This design was run with a modified .lib file in place of the original IHP SG13G2 PDK's. Gate delays, capacitances and power were changed (see the excerpt below), so these are not the results of the original IHP SG13G2. The PDK's .lef, .gds and wire RC files are unchanged.

--- src/rtl/div_ratio_ctrl_if.sv ---
// Configuration handshake and divider-control bundle between a config source and div_ratio_ctrl.
interface div_ratio_ctrl_if #(
  parameter int WIDTH = 4
);
  logic             i_cfg_valid;
  logic [WIDTH-1:0] i_cfg_ratio;
  logic             i_cfg_en;
  logic             o_cfg_ready;
  logic [WIDTH-1:0] o_div_ratio;
  logic             o_clk_en;
  logic             o_busy;
  logic             o_cfg_err;

  modport master (
    output i_cfg_valid,
    output i_cfg_ratio,
    output i_cfg_en,
    input  o_cfg_ready,
    input  o_div_ratio,
    input  o_clk_en,
    input  o_busy,
    input  o_cfg_err
  );

  modport slave (
    input  i_cfg_valid,
    input  i_cfg_ratio,
    input  i_cfg_en,
    output o_cfg_ready,
    output o_div_ratio,
    output o_clk_en,
    output o_busy,
    output o_cfg_err
  );
endinterface

--- src/rtl/div_ratio_ctrl.sv ---
// Sequences divide-ratio changes so the downstream clock divider is disabled
// for a quiet period before its ratio input moves, then re-enabled.
module div_ratio_ctrl #(
  parameter int WIDTH        = 4,
  parameter int QUIET_CYCLES = 2,
  parameter int RESET_RATIO  = 8
) (
  input  logic            i_ref_clk,
  input  logic            i_rst,
  div_ratio_ctrl_if.slave cfg
);

  localparam logic [1:0] S_IDLE    = 2'd0;
  localparam logic [1:0] S_QUIESCE = 2'd1;
  localparam logic [1:0] S_LOAD    = 2'd2;
  localparam logic [1:0] S_RESUME  = 2'd3;

  localparam logic [WIDTH-1:0] RESET_VAL  = WIDTH'(RESET_RATIO);
  localparam logic [3:0]       QUIET_LOAD = 4'(QUIET_CYCLES - 1);

  logic [1:0]       state;
  logic [WIDTH-1:0] shadow_ratio;
  logic             shadow_en;
  logic [3:0]       quiet_cnt;
  logic             accept;
  logic             is_zero;
  logic             is_same;

  assign accept  = cfg.i_cfg_valid && cfg.o_cfg_ready;
  assign is_zero = (cfg.i_cfg_ratio == '0);
  assign is_same = (cfg.i_cfg_ratio == cfg.o_div_ratio) && (cfg.i_cfg_en == cfg.o_clk_en);

  // Enable-off requests bypass the quiet period: the divider is being stopped
  // anyway, so ratio and enable can move together without a glitch.
  always_ff @(posedge i_ref_clk) begin
    if (i_rst) begin
      state           <= S_IDLE;
      shadow_ratio    <= '0;
      shadow_en       <= 1'b0;
      quiet_cnt       <= '0;
      cfg.o_div_ratio <= RESET_VAL;
      cfg.o_clk_en    <= 1'b0;
      cfg.o_cfg_ready <= 1'b1;
      cfg.o_busy      <= 1'b0;
      cfg.o_cfg_err   <= 1'b0;
    end else begin
      cfg.o_cfg_err <= 1'b0;
      case (state)
        S_IDLE: begin
          if (accept) begin
            if (is_zero) begin
              cfg.o_cfg_err <= 1'b1;
            end else if (is_same) begin
              state <= S_IDLE;
            end else if (!cfg.i_cfg_en) begin
              cfg.o_clk_en    <= 1'b0;
              cfg.o_div_ratio <= cfg.i_cfg_ratio;
            end else begin
              shadow_ratio    <= cfg.i_cfg_ratio;
              shadow_en       <= cfg.i_cfg_en;
              quiet_cnt       <= QUIET_LOAD;
              cfg.o_clk_en    <= 1'b0;
              cfg.o_busy      <= 1'b1;
              cfg.o_cfg_ready <= 1'b0;
              state           <= S_QUIESCE;
            end
          end
        end
        S_QUIESCE: begin
          if (quiet_cnt == '0) begin
            cfg.o_div_ratio <= shadow_ratio;
            state           <= S_LOAD;
          end else begin
            quiet_cnt <= quiet_cnt - 4'd1;
          end
        end
        S_LOAD: begin
          state <= S_RESUME;
        end
        S_RESUME: begin
          cfg.o_clk_en    <= shadow_en;
          cfg.o_busy      <= 1'b0;
          cfg.o_cfg_ready <= 1'b1;
          state           <= S_IDLE;
        end
        default: begin
          state <= S_IDLE;
        end
      endcase
    end
  end

endmodule

--- src/flat_wrapper.sv ---
// flat-port wrapper written by rule: the top's interface ports become plain ports
module div_ratio_ctrl_flat 
#(
  parameter int WIDTH        = 4,
  parameter int QUIET_CYCLES = 2,
  parameter int RESET_RATIO  = 8
)
  (i_ref_clk, i_rst, cfg_i_cfg_valid, cfg_i_cfg_ratio, cfg_i_cfg_en, cfg_o_cfg_ready, cfg_o_div_ratio, cfg_o_clk_en, cfg_o_busy, cfg_o_cfg_err);
  div_ratio_ctrl_if #(.WIDTH(WIDTH)) cfg_i ();
  input  logic i_ref_clk;
  input  logic i_rst;
  input wire logic [$bits(cfg_i.i_cfg_valid)-1:0] cfg_i_cfg_valid;
  input wire logic [$bits(cfg_i.i_cfg_ratio)-1:0] cfg_i_cfg_ratio;
  input wire logic [$bits(cfg_i.i_cfg_en)-1:0] cfg_i_cfg_en;
  output wire logic [$bits(cfg_i.o_cfg_ready)-1:0] cfg_o_cfg_ready;
  output wire logic [$bits(cfg_i.o_div_ratio)-1:0] cfg_o_div_ratio;
  output wire logic [$bits(cfg_i.o_clk_en)-1:0] cfg_o_clk_en;
  output wire logic [$bits(cfg_i.o_busy)-1:0] cfg_o_busy;
  output wire logic [$bits(cfg_i.o_cfg_err)-1:0] cfg_o_cfg_err;
  assign cfg_i.i_cfg_valid = cfg_i_cfg_valid;
  assign cfg_i.i_cfg_ratio = cfg_i_cfg_ratio;
  assign cfg_i.i_cfg_en = cfg_i_cfg_en;
  assign cfg_o_cfg_ready = cfg_i.o_cfg_ready;
  assign cfg_o_div_ratio = cfg_i.o_div_ratio;
  assign cfg_o_clk_en = cfg_i.o_clk_en;
  assign cfg_o_busy = cfg_i.o_busy;
  assign cfg_o_cfg_err = cfg_i.o_cfg_err;
  div_ratio_ctrl #(.WIDTH(WIDTH), .QUIET_CYCLES(QUIET_CYCLES), .RESET_RATIO(RESET_RATIO)) u_core (.i_ref_clk(i_ref_clk), .i_rst(i_rst), .cfg(cfg_i));
endmodule
--- config.mk ---
export PLATFORM = ihp-sg13g2
export DESIGN_NAME = div_ratio_ctrl_flat
export DESIGN_NICKNAME = d
export VERILOG_FILES = /design/src/rtl/div_ratio_ctrl_if.sv /design/src/rtl/div_ratio_ctrl.sv /design/src/flat_wrapper.sv
export SDC_FILE = /design/constraint.sdc
export NUM_CORES = 1
export LEC_CHECK = 0
export BUFFER_PORTS_ARGS = -buffer_cell sg13g2_buf_4
export CAP_MARGIN = 5
export CORE_AREA = 24 24 93 110
export CTS_BUF_LIST = sg13g2_buf_16
export CTS_CLUSTER_SIZE = 6
export DETAILED_ROUTE_END_ITERATION = 6
export DIE_AREA = 0 0 117 134
export LIB_FILES = /design/modified/sg13g2_stdcell_typ_1p20V_25C.lib
export MAX_ROUTING_LAYER = Metal4
export PLACE_DENSITY = 0.58
export SYNTH_ARGS = -nofsm -noshare
export SYNTH_HDL_FRONTEND = slang
export SYNTH_SLANG_ARGS = --single-unit
--- constraint.sdc ---
create_clock -name i_ref_clk -period 1.9 [get_ports i_ref_clk]
set_input_delay 0.38 -clock i_ref_clk [delete_from_list [all_inputs] [get_ports i_ref_clk]]
set_output_delay 0.38 -clock i_ref_clk [all_outputs]
set_load 0.01 [all_outputs]
--- ihp-sg13g2_excerpts/config.mk ---
# Some lines of ihp-sg13g2/config.mk
# The design's config.mk overrides what is set with ?=.
export DONT_USE_CELLS += \
sg13g2_lgcp_1 \
sg13g2_sighold \
sg13g2_slgcp_1 \
sg13g2_dfrbp_2
export MIN_ROUTING_LAYER    ?= Metal2
export MAX_ROUTING_LAYER    ?= Metal5
--- ihp-sg13g2_excerpts/tech.lef ---
# Some lines of ihp-sg13g2/lef/sg13g2_tech.lef
LAYER Metal2
  TYPE ROUTING ;
  DIRECTION VERTICAL ;
  PITCH 0.48 ;
  WIDTH 0.20 ;
END Metal2
LAYER Metal3
  TYPE ROUTING ;
  DIRECTION HORIZONTAL ;
  PITCH 0.42 ;
  WIDTH 0.20 ;
END Metal3
LAYER Metal4
  TYPE ROUTING ;
  DIRECTION VERTICAL ;
  PITCH 0.48 ;
  WIDTH 0.20 ;
END Metal4
LAYER Metal5
  TYPE ROUTING ;
  DIRECTION HORIZONTAL ;
  PITCH 0.42 ;
  WIDTH 0.20 ;
END Metal5
# Some lines of ihp-sg13g2/lef/sg13g2_stdcell.lef
SITE CoreSite
  CLASS CORE ;
  SIZE 0.48 BY 3.78 ;
END CoreSite
--- ihp-sg13g2_excerpts/setRC.tcl ---
# Some lines of ihp-sg13g2/setRC.tcl
# kohm/um and pF/um, for estimates until the routed wires are extracted.
set_layer_rc -layer Metal2 -resistance 2.53519E-03 -capacitance 1.69121E-04
set_layer_rc -layer Metal3 -resistance 1.54329E-03 -capacitance 1.82832E-04
set_layer_rc -layer Metal4 -resistance 6.31424E-04 -capacitance 1.66454E-04
set_layer_rc -layer Metal5 -resistance 6.84051E-04 -capacitance 8.57431E-05
set_wire_rc -signal -resistance 2.07259E-03 -capacitance 1.73072E-04
set_wire_rc -clock -resistance 2.48603E-03 -capacitance 1.44812E-04
--- ihp-sg13g2_excerpts/modified/cells.lib ---
/* modified .lib: these are not the original PDK's values */
/* Excerpt of the modified library that the flow read. Cells: for some kinds of gate, the type with
   the most instances after synthesis (run 1). Some cells of the worst setup path after synthesis
   (run 1) are included. Delay tables are given for some arcs of that path, cut to the rows and
   columns near its slews and loads. Of an arc's conditions, only those that set its delay on the
   path are kept. The other tables are samples, cut to their first index points. Everything else is
   left out. */
/* /design/modified/sg13g2_stdcell_typ_1p20V_25C.lib (modified) */
library (sg13g2_stdcell_typ_1p20V_25C) {
  delay_model : table_lookup;
  capacitive_load_unit (1,pf);
  leakage_power_unit : "1pW";
  time_unit : "1ns";
  voltage_unit : "1V";
  input_threshold_pct_fall : 50;
  input_threshold_pct_rise : 50;
  nom_voltage : 1.2;
  output_threshold_pct_fall : 50;
  output_threshold_pct_rise : 50;
  slew_lower_threshold_pct_fall : 20;
  slew_lower_threshold_pct_rise : 20;
  slew_upper_threshold_pct_fall : 80;
  slew_upper_threshold_pct_rise : 80;
  power_lut_template (POWER_7x7ds1) {
    variable_1 : input_transition_time;
    variable_2 : total_output_net_capacitance;
  }
  lu_table_template (TIMING_DELAY_7x7ds1) {
    variable_1 : input_net_transition;
    variable_2 : total_output_net_capacitance;
  }
  power_lut_template (passive_POWER_7x1ds1) {
    variable_1 : input_transition_time;
  }
  cell (sg13g2_a21oi_1) {
    area : 9.072;
    cell_leakage_power : 85.8578;
    pin (Y) {
      direction : "output";
      function : "!((A1*A2)+B1)";
    }
    pin (A1) {
      direction : "input";
      capacitance : 0.00370712;
      rise_capacitance : 0.00367268;
      fall_capacitance : 0.00374156;
    }
    pin (A2) {
      direction : "input";
      capacitance : 0.00375087;
      rise_capacitance : 0.00380786;
      fall_capacitance : 0.00369389;
    }
    pin (B1) {
      direction : "input";
      capacitance : 0.0035403;
      rise_capacitance : 0.00362702;
      fall_capacitance : 0.00345358;
    }
  }
  cell (sg13g2_a221oi_1) {
    area : 14.5152;
    pin (Y) {
      direction : "output";
      function : "!((A1*A2)+(B1*B2)+C1)";
      timing () {
        related_pin : "B2";
        timing_sense : negative_unate;
        timing_type : combinational;
        when : "(A1 * !A2 * B1 * !C1)";
        cell_rise (TIMING_DELAY_7x7ds1) {
          index_1 ("0.0186, 0.0966");
          index_2 ("0.001, 0.0234, 0.039, 0.0648");
          values ( \
            "0.0815754, 0.233244, 0.337556, 0.509801", \
            "0.103563, 0.256568, 0.361134, 0.533832" \
          );
        }
      }
    }
    pin (A1) {
      direction : "input";
      capacitance : 0.00364886;
      rise_capacitance : 0.00361774;
      fall_capacitance : 0.00367998;
    }
    pin (A2) {
      direction : "input";
      capacitance : 0.00369304;
      rise_capacitance : 0.00375243;
      fall_capacitance : 0.00363365;
    }
    pin (B1) {
      direction : "input";
      capacitance : 0.00359717;
      rise_capacitance : 0.00358694;
      fall_capacitance : 0.00360741;
    }
    pin (B2) {
      direction : "input";
      capacitance : 0.00371533;
      rise_capacitance : 0.00379486;
      fall_capacitance : 0.00363581;
    }
    pin (C1) {
      direction : "input";
      capacitance : 0.00351276;
      rise_capacitance : 0.00360805;
      fall_capacitance : 0.00341747;
    }
  }
  cell (sg13g2_and4_1) {
    area : 14.5152;
    cell_leakage_power : 91.1454;
    pin (X) {
      direction : "output";
      function : "(A*B*C*D)";
      timing () {
        related_pin : "A";
        timing_sense : positive_unate;
        timing_type : combinational;
        cell_rise (TIMING_DELAY_7x7ds1) {
          index_1 ("0.0186, 0.0966, 0.174");
          index_2 ("0.001, 0.0234, 0.039");
          values ( \
            "0.125161, 0.216315, 0.26644", \
            "0.158246, 0.250154, 0.30019", \
            "0.185268, 0.278185, 0.328553" \
          );
        }
      }
    }
    pin (A) {
      direction : "input";
      capacitance : 0.0021091;
      rise_capacitance : 0.0020972;
      fall_capacitance : 0.00212099;
    }
    pin (B) {
      direction : "input";
      capacitance : 0.00222125;
      rise_capacitance : 0.00225193;
      fall_capacitance : 0.00219057;
    }
    pin (C) {
      direction : "input";
      capacitance : 0.00221716;
      rise_capacitance : 0.00225612;
      fall_capacitance : 0.00217819;
    }
    pin (D) {
      direction : "input";
      capacitance : 0.00222424;
      rise_capacitance : 0.00227161;
      fall_capacitance : 0.00217687;
    }
  }
  cell (sg13g2_buf_1) {
    area : 7.2576;
    cell_leakage_power : 122.452;
    pin (X) {
      direction : "output";
      function : "A";
      timing () {
        related_pin : "A";
        timing_sense : positive_unate;
        timing_type : combinational;
        cell_rise (TIMING_DELAY_7x7ds1) {
          index_1 ("0.0186, 0.0966, 0.174");
          index_2 ("0.001, 0.0234, 0.039");
          values ( \
            "0.0616291, 0.142991, 0.197025", \
            "0.102888, 0.185043, 0.239165", \
            "0.128697, 0.211766, 0.265785" \
          );
        }
      }
    }
    pin (A) {
      direction : "input";
      capacitance : 0.00251236;
      rise_capacitance : 0.00254493;
      fall_capacitance : 0.0024798;
    }
  }
  cell (sg13g2_dfrbpq_1) {
    area : 48.9888;
    cell_leakage_power : 377.782;
    pin (Q) {
      direction : "output";
      function : "IQ";
      timing () {
        related_pin : "CLK";
        timing_sense : non_unate;
        timing_type : rising_edge;
        cell_rise (TIMING_DELAY_7x7ds1) {
          index_1 ("0.0186, 0.0966");
          index_2 ("0.001, 0.0234");
          values ( \
            "0.151623, 0.214909", \
            "0.188067, 0.251911" \
          );
        }
      }
    }
    pin (CLK) {
      direction : "input";
      capacitance : 0.00254811;
      rise_capacitance : 0.0027318;
      fall_capacitance : 0.00233379;
      internal_power () {
        rise_power (passive_POWER_7x1ds1) {
          index_1 ("0.0186, 0.0966, 0.174");
          values ( \
            "0.0082851, 0.00799537, 0.00801517" \
          );
        }
      }
    }
    pin (D) {
      direction : "input";
      capacitance : 0.00130605;
      rise_capacitance : 0.00129677;
      fall_capacitance : 0.00131534;
    }
    pin (RESET_B) {
      direction : "input";
      capacitance : 0.00467973;
      rise_capacitance : 0.00468886;
      fall_capacitance : 0.00467211;
    }
    ff (IQ,IQN) {
      clear : "RESET_B'";
      clocked_on : "CLK";
      next_state : "D";
    }
  }
  cell (sg13g2_inv_1) {
    area : 5.4432;
    cell_leakage_power : 46.6224;
    pin (Y) {
      direction : "output";
      function : "!(A)";
      timing () {
        related_pin : "A";
        timing_sense : negative_unate;
        timing_type : combinational;
        cell_rise (TIMING_DELAY_7x7ds1) {
          index_1 ("0.0186, 0.0966");
          index_2 ("0.001, 0.0234");
          values ( \
            "0.0205647, 0.0848969", \
            "0.0398334, 0.127379" \
          );
        }
      }
    }
    pin (A) {
      direction : "input";
      capacitance : 0.00344094;
      rise_capacitance : 0.00350304;
      fall_capacitance : 0.00337885;
    }
  }
  cell (sg13g2_mux2_1) {
    area : 18.144;
    cell_leakage_power : 219.242;
    pin (X) {
      direction : "output";
      function : "(!S*A0)+(S*A1)";
      timing () {
        related_pin : "S";
        timing_sense : negative_unate;
        timing_type : combinational;
        when : "(A0 * !A1)";
        cell_fall (TIMING_DELAY_7x7ds1) {
          index_1 ("0.0966, 0.174, 0.3294, 0.6408");
          index_2 ("0.001, 0.0234");
          values ( \
            "0.170272, 0.235617", \
            "0.191333, 0.256561", \
            "0.221544, 0.286865", \
            "0.265733, 0.331078" \
          );
        }
      }
      internal_power () {
        related_pin : "S";
        rise_power (POWER_7x7ds1) {
          index_1 ("0.0186, 0.0966, 0.174");
          index_2 ("0.001, 0.0234, 0.039");
          values ( \
            "0.00608144, 0.00633644, 0.00635486", \
            "0.00602024, 0.00626231, 0.00630144", \
            "0.00599933, 0.00619397, 0.00623524" \
          );
        }
      }
    }
    pin (A0) {
      direction : "input";
      capacitance : 0.00330885;
      rise_capacitance : 0.00335938;
      fall_capacitance : 0.00325832;
    }
    pin (A1) {
      direction : "input";
      capacitance : 0.00343269;
      rise_capacitance : 0.00348301;
      fall_capacitance : 0.00338236;
    }
    pin (S) {
      direction : "input";
      capacitance : 0.00600987;
      rise_capacitance : 0.00606494;
      fall_capacitance : 0.0059548;
    }
  }
  cell (sg13g2_nand2_1) {
    area : 7.2576;
    cell_leakage_power : 50.3723;
    pin (Y) {
      direction : "output";
      function : "!(A*B)";
      timing () {
        related_pin : "A";
        timing_sense : negative_unate;
        timing_type : combinational;
        cell_rise (TIMING_DELAY_7x7ds1) {
          index_1 ("0.0186, 0.0966, 0.174");
          index_2 ("0.001, 0.0234, 0.039");
          values ( \
            "0.0274888, 0.105101, 0.157416", \
            "0.0528838, 0.156711, 0.210892", \
            "0.065557, 0.197603, 0.258255" \
          );
        }
      }
    }
    pin (A) {
      direction : "input";
      capacitance : 0.00291479;
      rise_capacitance : 0.00295692;
      fall_capacitance : 0.00287266;
    }
    pin (B) {
      direction : "input";
      capacitance : 0.0030079;
      rise_capacitance : 0.00312699;
      fall_capacitance : 0.0028888;
    }
  }
  cell (sg13g2_nor2b_1) {
    area : 9.072;
    cell_leakage_power : 123.745;
    pin (Y) {
      direction : "output";
      function : "!(A+!B_N)";
      internal_power () {
        related_pin : "B_N";
        rise_power (POWER_7x7ds1) {
          index_1 ("0.0186, 0.0966");
          index_2 ("0.001, 0.0234, 0.039");
          values ( \
            "0.0038856, 0.00403455, 0.00402391", \
            "0.00379687, 0.00398753, 0.00407096" \
          );
        }
      }
    }
    pin (A) {
      direction : "input";
      capacitance : 0.00371282;
      rise_capacitance : 0.00380667;
      fall_capacitance : 0.00361897;
    }
    pin (B_N) {
      direction : "input";
      capacitance : 0.00287773;
      rise_capacitance : 0.00291609;
      fall_capacitance : 0.00283939;
    }
  }
  cell (sg13g2_nor3_2) {
    area : 16.3296;
    pin (Y) {
      direction : "output";
      function : "!(A+B+C)";
      timing () {
        related_pin : "B";
        timing_sense : negative_unate;
        timing_type : combinational;
        cell_fall (TIMING_DELAY_7x7ds1) {
          index_1 ("0.0966, 0.174");
          index_2 ("0.001, 0.0468, 0.078");
          values ( \
            "0.0683861, 0.162423, 0.210395", \
            "0.0878446, 0.208588, 0.264331" \
          );
        }
      }
    }
    pin (A) {
      direction : "input";
      capacitance : 0.00731481;
      rise_capacitance : 0.00723127;
      fall_capacitance : 0.00739835;
    }
    pin (B) {
      direction : "input";
      capacitance : 0.00730479;
      rise_capacitance : 0.00730269;
      fall_capacitance : 0.00730687;
    }
    pin (C) {
      direction : "input";
      capacitance : 0.00707625;
      rise_capacitance : 0.0072938;
      fall_capacitance : 0.00685869;
    }
  }
  cell (sg13g2_o21ai_1) {
    area : 9.072;
    cell_leakage_power : 81.0496;
    pin (Y) {
      direction : "output";
      function : "!((A1+A2)*B1)";
      timing () {
        related_pin : "A1";
        timing_sense : negative_unate;
        timing_type : combinational;
        cell_rise (TIMING_DELAY_7x7ds1) {
          index_1 ("0.0186, 0.0966");
          index_2 ("0.001, 0.0234");
          values ( \
            "0.0855571, 0.286243", \
            "0.122046, 0.327721" \
          );
        }
      }
    }
    pin (A1) {
      direction : "input";
      capacitance : 0.00313554;
      rise_capacitance : 0.00322169;
      fall_capacitance : 0.0030494;
    }
    pin (A2) {
      direction : "input";
      capacitance : 0.00310676;
      rise_capacitance : 0.00328061;
      fall_capacitance : 0.0029329;
    }
    pin (B1) {
      direction : "input";
      capacitance : 0.00298496;
      rise_capacitance : 0.00306865;
      fall_capacitance : 0.00290127;
    }
  }
  cell (sg13g2_or4_2) {
    area : 16.3296;
    cell_leakage_power : 108.854;
    pin (X) {
      direction : "output";
      function : "(A+B+C+D)";
      timing () {
        related_pin : "A";
        timing_sense : positive_unate;
        timing_type : combinational;
        cell_rise (TIMING_DELAY_7x7ds1) {
          index_1 ("0.0186, 0.0966");
          index_2 ("0.001, 0.0468, 0.078");
          values ( \
            "0.0590633, 0.116536, 0.150247", \
            "0.0935552, 0.151218, 0.1849" \
          );
        }
      }
    }
    pin (A) {
      direction : "input";
      capacitance : 0.00282471;
      rise_capacitance : 0.00283646;
      fall_capacitance : 0.00281295;
    }
    pin (B) {
      direction : "input";
      capacitance : 0.00274464;
      rise_capacitance : 0.00277996;
      fall_capacitance : 0.00270932;
    }
    pin (C) {
      direction : "input";
      capacitance : 0.00270985;
      rise_capacitance : 0.00276344;
      fall_capacitance : 0.00265626;
    }
    pin (D) {
      direction : "input";
      capacitance : 0.00261587;
      rise_capacitance : 0.00273151;
      fall_capacitance : 0.00250023;
    }
  }
  cell (sg13g2_tiehi) {
    area : 7.2576;
    cell_leakage_power : 70.8406;
    pin (L_HI) {
      direction : "output";
      function : "1";
    }
  }
  cell (sg13g2_xor2_1) {
    area : 14.5152;
    cell_leakage_power : 123.827;
    pin (X) {
      direction : "output";
      function : "(A^B)";
      timing () {
        related_pin : "B";
        timing_sense : positive_unate;
        timing_type : combinational;
        when : "!A";
        cell_rise (TIMING_DELAY_7x7ds1) {
          index_1 ("0.0186, 0.0966");
          index_2 ("0.001, 0.0234");
          values ( \
            "0.0905791, 0.24605", \
            "0.128473, 0.286572" \
          );
        }
      }
    }
    pin (A) {
      direction : "input";
      capacitance : 0.00597508;
      rise_capacitance : 0.0060462;
      fall_capacitance : 0.00590396;
    }
    pin (B) {
      direction : "input";
      capacitance : 0.00534103;
      rise_capacitance : 0.00542544;
      fall_capacitance : 0.00525663;
    }
  }
}
# results with the modified .lib
### The excerpt's cells in the synthesized netlist (run 1)

Instances and area:

| library cell | count | total area (um^2) |
|---|---|---|
| dfrbpq_1 | 19 | 930.8 |
| nor2b_1 | 14 | 127.0 |
| nand2_1 | 11 | 79.8 |
| a21oi_1 | 9 | 81.6 |
| mux2_1 | 8 | 145.2 |
| xor2_1 | 5 | 72.6 |
| o21ai_1 | 4 | 36.3 |
| a221oi_1 | 3 | 43.5 |
| buf_1 | 3 | 21.8 |
| inv_1 | 3 | 16.3 |
| nor3_2 | 1 | 16.3 |
| or4_2 | 1 | 16.3 |
| and4_1 | 1 | 14.5 |
| tiehi | 1 | 7.3 |
| other types (15) | 31 | 330.2 |
| all cells | 114 | 1939.6 |

### Cell delays on the worst setup path before layout (run 1)

Ideal clock, no wire load.

| start of the path | value |
|---|---|
| kind | input-to-reg |
| input arrival | 0.3800 ns |

Arc by arc:

| library cell | pins | edges | slew at the input (ns) | fanout | load capacitance (pF) | arc delay (ns) | output arrival (ns) |
|---|---|---|---|---|---|---|---|
| xor2_1 | B->X | rise->rise | 0.0000 | 1 | 0.0073 | 0.1251 | 0.5051 |
| nor3_2 | B->Y | rise->fall | 0.1109 | 5 | 0.0213 | 0.1158 | 0.6209 |
| a221oi_1 | B2->Y | fall->rise | 0.0819 | 4 | 0.0243 | 0.2579 | 0.8789 |
| mux2_1 | S->X | rise->fall | 0.2786 | 1 | 0.0013 | 0.2126 | 1.0915 |

| at the end point | value |
|---|---|
| arrival time | 1.0915 ns |
| required time | 1.7818 ns |
| slack | 0.6903 ns |

# results with the modified .lib
==> results.txt, run 1 <==
The flow ran to the end, and the final reports show no timing, DRC or antenna violations. The die covers 15700 um^2. The number of storage elements in the synthesis netlist is 19.

The synthesized-area fraction occupied by ao, oa, aoi and oai cells is 0.104. The total CTS buffers came out at 5. The worst setup path is launched from a flop. The smallest clock period supported by the final layout is computed as 1370 ps.

The worst hold path begins at u_core.shadow_en. The flow inserted 0 tap cells. The number of vias per cell came out at 5.81. The static leakage is 249 nW. The number of fillers in the final layout is 360. TritonCTS built the clock tree. The clock tree synthesis step divided the H-tree into 2 levels. The worst reg-to-reg path cell count is 4. VDD sags by at most 1.61 mV. The final hold slack came out at 280 ps. The worst setup path is captured at a flop. The top cell types in the final layout, fill and taps aside, are 19 x dfrbpq_1, 19 x tiehi, 15 x buf_4. The area of all placed cells without fillers came out at 2500 um^2. In the final design database the tool counted 162 nets.

The hold violation count in the final report is 0. The number of antenna diodes in the final layout is 0. After layout, the design draws a total of 0.00113 W.

The first-pass detailed-route iteration total came out at 5. The total area inside the core boundary comes to 5710 um^2. The number of setup violations in the final report is 0. For this run the aggregate overflow at the end of global routing stands at 0. Clock latency on the worst-skew pair, taken at its later pin, is 170 ps. Yosys attributes the largest share of cell area to dfrbpq_1 48%, mux2_1 7.5%, nor2b_1 6.5%, a21oi_1 4.2%, nand2_1 4.1%.

The max-slew violation count was 0. The combinational family with the most area after synthesis is simple AND/OR/NAND/NOR gates. The number of vias after detailed routing came out at 889.

In this run the post-CTS setup repair buffer count came out at 0. The number of cell rows is 22. The tree is rooted in a buf_16. The number of nets with antenna violations after routing came out at 0. The number of standard cells after synthesis came out at 114. The area growth from synthesis to layout is 28.8%. The pin count of the biggest net entering global routing came out at 9. The final wirelength is 3570 um. CTS saw 19 sinks. The worst slew margin relative to its limit came out at 0.850. The critical path in this run is classified as flop to flop. The width of the die came out at 117 um. The synthesized netlist occupies a cell area of 1940 um^2. For this run, design rule violations remaining after detail routing come to 0.

The number of max-fanout violations in the final report is 0. After legalization and detailed placement, the total HPWL measured 2830 um. The worst register-to-register path begins at u_core.quiet_cnt[0]. For this configuration, the core starts out at a cell density of 0.340. The hold buffer count at cts came out at 0. The maximum achievable frequency is 732 MHz.

The worst register-to-register path ends at u_core.cfg.o_div_ratio[1]. The sequential share of the synthesized area came out at 0.480. The per-instance average area after synthesis is 17.0 um^2. The number of global-route vias before repair is 922. The wire length of the first global-routing pass came out at 5710 um. The top-level port count came out at 16. The largest buffer count on any clock path came out at 2. Of the total synthesized cell area, the portion taken by XOR and XNOR cells is 0.0374. Of the post-synthesis cell area, the dominant cell type holds 0.480. In this run the power density over the cells is 451 nW/um^2. The count of cells resized by post-cts repair is 0. The final setup TNS is 0 ps.

In the finished design, the share of the clock period the worst path needs comes to 0.719. The worst hold path terminates at u_core.shadow_en. Of the total synthesized cell area, the portion taken by AND, OR, NAND and NOR gates is 0.261. The share of layout cells above drive strength 1 is 0.170. The initial detailed-routing violation count is 41. The min-delay analysis places its worst path in the category flop to flop. Setup repair after global routing left no endpoint under its margin. STA puts the critical path data required time at 1960 ps. After synthesis, the netlist uses 29 different library cells. The clock-pin slew reported for the worst setup and hold paths after clock tree synthesis came out at 30 ps. The chip height came out at 134 um. The biggest area consumer among synthesized cells is dfrbpq_1.

The actual slew at the worst max-slew pin is 375 ps. The worst-case clock skew is 1.69 ps. The number of maximum-capacitance violations is 0. The number of antenna violations at the first check in global routing is 0.

The cell area after placement is 2270 um^2. The multiplexer share of the synthesized area is 0.0748. The number of stages on the worst hold path came out at 2. After detailed routing, the average wire length per cell comes to 23.3 um. The setup slack of the most critical reg-to-reg path came out at 530 ps. The congestion estimate from routability-driven global placement came to 0.595. The count of port buffers added during placement came out at 15. The worst-path maximum fanout is 5. The arrival time of data at the critical path endpoint came out at 1420 ps. The global-route usage over all layers is 0.0475.

The count of synthesis-stage warnings from yosys is 1.
-- power breakdown --
group,internal (W),switching [W],total (W)
Clock,0.000349,0.000135,0.000484
Combinational,0.0000782,0.0000967,0.000175
Sequential,0.000442,0.0000262,0.000468
Total,0.000869,0.000258,0.00113
-- metal layers --
| layer | wire (um) | vias up | track usage |
|---|---|---|---|
| Metal1 | - | 473 | - |
| Metal2 | 1930 | 389 | 0.0880 |
| Metal3 | 1500 | 27 | 0.0519 |
| Metal4 | 137 | 0 | 0.00122 |
| Metal5 | 0 | - | - |
-- cells in the mapped netlist, drive strengths merged --
master / instances
a21o: 2
a21oi: 10
a221oi: 3
and2: 1
and4: 1
buf: 5
dfrbpq: 19
inv: 3
mux2: 8
nand2: 11
nand2b: 2
nand3: 6
nand4: 1
nor2: 7
nor2b: 14
nor3: 2
nor4: 5
o21ai: 4
or2: 2
or4: 2
tiehi: 1
xor2: 5
-- flip-flops by register name (all words and copies together), names as in the netlist --
name / cells
u_core.cfg.o_div_ratio: 4
u_core.shadow_ratio: 4
u_core.shadow_en: 1
u_core.state: 2
u_core.cfg.o_busy: 1
u_core.quiet_cnt: 4
u_core.cfg.o_cfg_ready: 1
u_core.cfg.o_clk_en: 1
u_core.cfg.o_cfg_err: 1
-- critical path: stages (launching register included) --
cell,delay (ps)
dfrbpq_1,210
nor4_2,350
nand2_1,160
a221oi_1,310
mux2_1,230
-- worst max path at each step --
stage | end | startpoint | slack, ps | cells after the start
after floorplan | u_core.cfg.o_div_ratio[3] | cfg_i_cfg_ratio[1] | 690 | 4
after global placement | u_core.cfg.o_div_ratio[2] | cfg_i_cfg_ratio[0] | 490 | 5
after detailed placement | u_core.cfg.o_div_ratio[1] | cfg_i_cfg_ratio[1] | 480 | 5
after CTS | u_core.cfg.o_div_ratio[1] | u_core.quiet_cnt[0] | 530 | 4
after global routing | u_core.cfg.o_div_ratio[1] | u_core.quiet_cnt[0] | 400 | 4
final | u_core.cfg.o_div_ratio[1] | u_core.quiet_cnt[0] | 530 | 4
-- layout make-up --
class	instances	area, um^2	area share
Tie cell	19	138	0.0552
Inverter	3	16.3	0.00654
Timing Repair Buffer	20	256	0.102
Multi-Input combinational cell	86	925	0.370
Sequential cell	19	931	0.373
Clock inverter	1	5.44	0.00218
Clock buffer	5	227	0.0908
-- cells by family (layout without fill, tap and decap cells) --
kind of cell           count (synthesis)  after routing
AO/OA/AOI/OAI                         19             19
XOR/XNOR                               5              5
buffers and inverters                  8             29
flip-flops                            19             19
multiplexers                           8              8
other                                  1             19
AND/OR/NAND/NOR                       54             54
-- stage by stage --
step	cells	utilization	setup WS, ps
floorplan	132	-	690
global placement	147	0.397	493
detailed placement	147	0.397	475
CTS	153	0.438	525
global route	153	0.438	405
finish	153	0.438	535
(Power assumes the default switching activity.)
==> run 2, diff against run 1 <==
==> constraint.sdc (replaced) <==
create_clock -name i_ref_clk -period 1.4 [get_ports i_ref_clk]
set_input_delay 0.28 -clock i_ref_clk [delete_from_list [all_inputs] [get_ports i_ref_clk]]
set_output_delay 0.28 -clock i_ref_clk [all_outputs]
set_load 0.01 [all_outputs]
# results with the modified .lib
==> run 2 against run 1 <==
Effect of this change:
- critical path depth stayed put
- clock power is 36% higher
- largest power group unchanged
- clock-buffer cell count unchanged
- critical path type unchanged
- utilization rose by 0.86 points
- maximum frequency is 8.2% higher
- cell area rose by 2.0%
- highest routed layer unchanged
- largest cell class unchanged
- sequential share of layout area decreased by 0.72 points
==> results.txt, run 2 (synthesis gave the netlist of run 1 again) <==
The flow ran to the end, and the final reports show no timing, DRC or antenna violations. Buffers placed on the I/O ports in this run total 15. The final worst slack is 138 ps. Setup repair after global routing left no endpoint under its margin. In this run the cell area measured after placement is 2320 um^2. The largest registers in the layout are u_core.cfg.o_div_ratio: 4 flops, u_core.quiet_cnt: 4 flops, u_core.shadow_ratio: 4 flops. The worst register-to-register path begins at u_core.quiet_cnt[0]. The tapcell count is 0.

The worst slew margin relative to its limit came out at 0.861. After clock tree synthesis, the flow added hold-fix buffers numbering 0. The count of cells resized by post-cts repair is 0. The top cell types in the final layout, fill and taps aside, are 19 x dfrbpq_1, 19 x tiehi, 15 x buf_4. For this block, the initial DRC count from the detailed router was 47. The max-slew violation count came to 0. The final worst-path cycle share came out at 0.901.

The required time at the endpoint of the critical path is 1460 ps. The final critical delay including setup and external delays is 1260 ps. The starting density of the core is 0.340.

The worst setup path is captured at a flop. The buffer count from post-CTS setup fixing came out at 0. The number of placed instances with taps included is 154. The arrival time of data at the critical path endpoint came out at 1320 ps. With fillers left out, the area of the finished cells amounts to 2550 um^2. The Metal3 wire length came out at 1500 um. The largest vdd supply drop came out at 4.87 mV. The final weighted congestion of routability-driven global placement is 0.590. The diode insertion count for antenna repair came out at 0.

Once detail routing completed, the nets flagged for antenna violations numbered 0. The clock insertion delay at the later pin of the skew report came out at 170 ps. The final wirelength came out at 3590 um. The critical register-to-register path endpoint is u_core.cfg.o_div_ratio[3]. Walking the worst path, the cells encountered are nor4_2 > nand2_1 > a221oi_1 > mux2_1. TritonCTS built the clock tree. The number of max-fanout violations in the final report is 0. The Metal4 layer wire length in the routed design came out at 18 um. The first-pass detailed-route iteration total came out at 4. Broken down by cell family, the worst path's largest delay share belongs to simple AND/OR/NAND/NOR gates. The pin count of the biggest net entering global routing is 9. The floorplan step defined a die boundary enclosing 15700 um^2. For the final database, setup skew stands at 1.92 ps.

The number of maximum-capacitance violations is 0. The class of the worst hold path is flop to flop. The area growth from synthesis to layout came out at 31.3%. The post-detailed-placement half-perimeter wirelength came out at 2840 um. The worst setup path is launched from a flop. The number of global-route vias before repair is 910. The final hold slack came out at 286 ps. The routed length per placed instance is 22.5 um.

The hold-critical path endpoint is u_core.shadow_en. The tree is rooted in a buf_16. The global-route usage over all layers is 0.0468.

Clock tree synthesis inserted a total of 5 buffers. The worst hold path was traced through 2 stages. The setup slack of the most critical reg-to-reg path is 140 ps.

The worst reg-to-reg path cell count came out at 4. The actual slew at the worst max-slew pin came out at 348 ps. For this run, the top clock speed supported by timing is 793 MHz. In this run the most critical hold path is launched from u_core.shadow_en. The top-level port count came out at 16. The total area inside the core boundary comes to 5710 um^2. For this design, the slowest cell found on the critical path is a221oi_1. Of all nets on the critical path, the largest fanout is 5. By startpoint and endpoint, the worst setup path is classified as flop to flop. The number of setup violations in the final report came out at 0. The hold violation count in the final report came out at 0. In the final layout, the share of cells above drive strength 1 is 0.156. The number of clock sinks seen by CTS came out at 19. The total number of nets in the final design is 169. The number of vias after detailed routing came out at 899.

The number of antenna violations at the first check in global routing is 0. The worst setup slack after placement came out at 41.9 ps. The areal power density over the cells came out at 606 nW/um^2.

The chip height came out at 134 um. The die is 117 um wide. The total overflow reported by the global router is 0.

The first global-routing pass estimated 5730 um of wire. The largest stage delay on the critical path came out at 330 ps. The routed length on Metal2 is 2070 um. Once layout is complete, the cells apart from fillers number 160.

The buffering stage count on the worst path with inverters included is 0. The largest buffer count on any clock path came out at 2. The static leakage came out at 246 nW. The clock-pin slew reported for the worst setup and hold paths after clock tree synthesis came out at 30 ps. The final setup TNS is 0 ps. After floorplanning, the core was divided into 22 placement rows. The number of fillers in the final layout came out at 356. The total DRC errors in the routed layout is 0. After detailed routing, the number of vias per cell comes to 5.62. The number of H-tree branching levels came out at 2.
[run 2: stage by stage]
stage	total power, W	util
6_report	0.00154	0.446
5_1_grt	0.00161	0.446
4_1_cts	0.00156	0.446
3_5_place_dp	0.000889	0.406
3_3_place_gp	0.000886	0.406
2_1_floorplan	0.000802	-
[run 2: cell type report]
class | instances | area, um^2 | share of cell area
inverters | 3 | 16.3 | 0.00641
repair buffers | 27 | 305 | 0.120
flip-flops and latches | 19 | 931 | 0.365
tie cells | 19 | 138 | 0.0541
clock buffers | 5 | 227 | 0.0890
multi-input cells | 86 | 925 | 0.363
clock inverters | 1 | 5.44 | 0.00214
[run 2: per-layer routing]
metal	up-vias	part of all wire	global-route usage
Metal1	490	-	-
Metal2	397	0.58	0.0889
Metal3	12	0.42	0.0503
Metal4	0	0.0050	0
Metal5	-	0	-
[run 2: worst max-delay path by stage]
stage                        startpoint                         to  slack (ps)  cells after the start
finish              u_core.quiet_cnt[0]  u_core.cfg.o_div_ratio[3]         140                      4
global route        u_core.quiet_cnt[0]  u_core.cfg.o_div_ratio[2]          50                      4
CTS                 u_core.quiet_cnt[0]  u_core.cfg.o_div_ratio[3]         130                      4
detailed placement   cfg_i_cfg_ratio[0]        u_core.quiet_cnt[3]          40                      5
global placement     cfg_i_cfg_ratio[0]  u_core.cfg.o_div_ratio[3]          60                      5
floorplan           u_core.quiet_cnt[0]  u_core.cfg.o_div_ratio[3]         220                      4
[run 2: power breakdown]
| group | internal (W) | total (W) | switching (W) |
|---|---|---|---|
| logic | 0.000115 | 0.000251 | 0.000136 |
| registers | 0.000600 | 0.000635 | 0.0000359 |
| clock network | 0.000473 | 0.000658 | 0.000185 |
[run 2: tightest hold or removal path: cells and delay by family (launching register included)]
family | cells | cell delay (ps)
AOI/OAI and AO/OA | 1 | 40
DFF | 1 | 180
buffers and inverters | 1 | 40
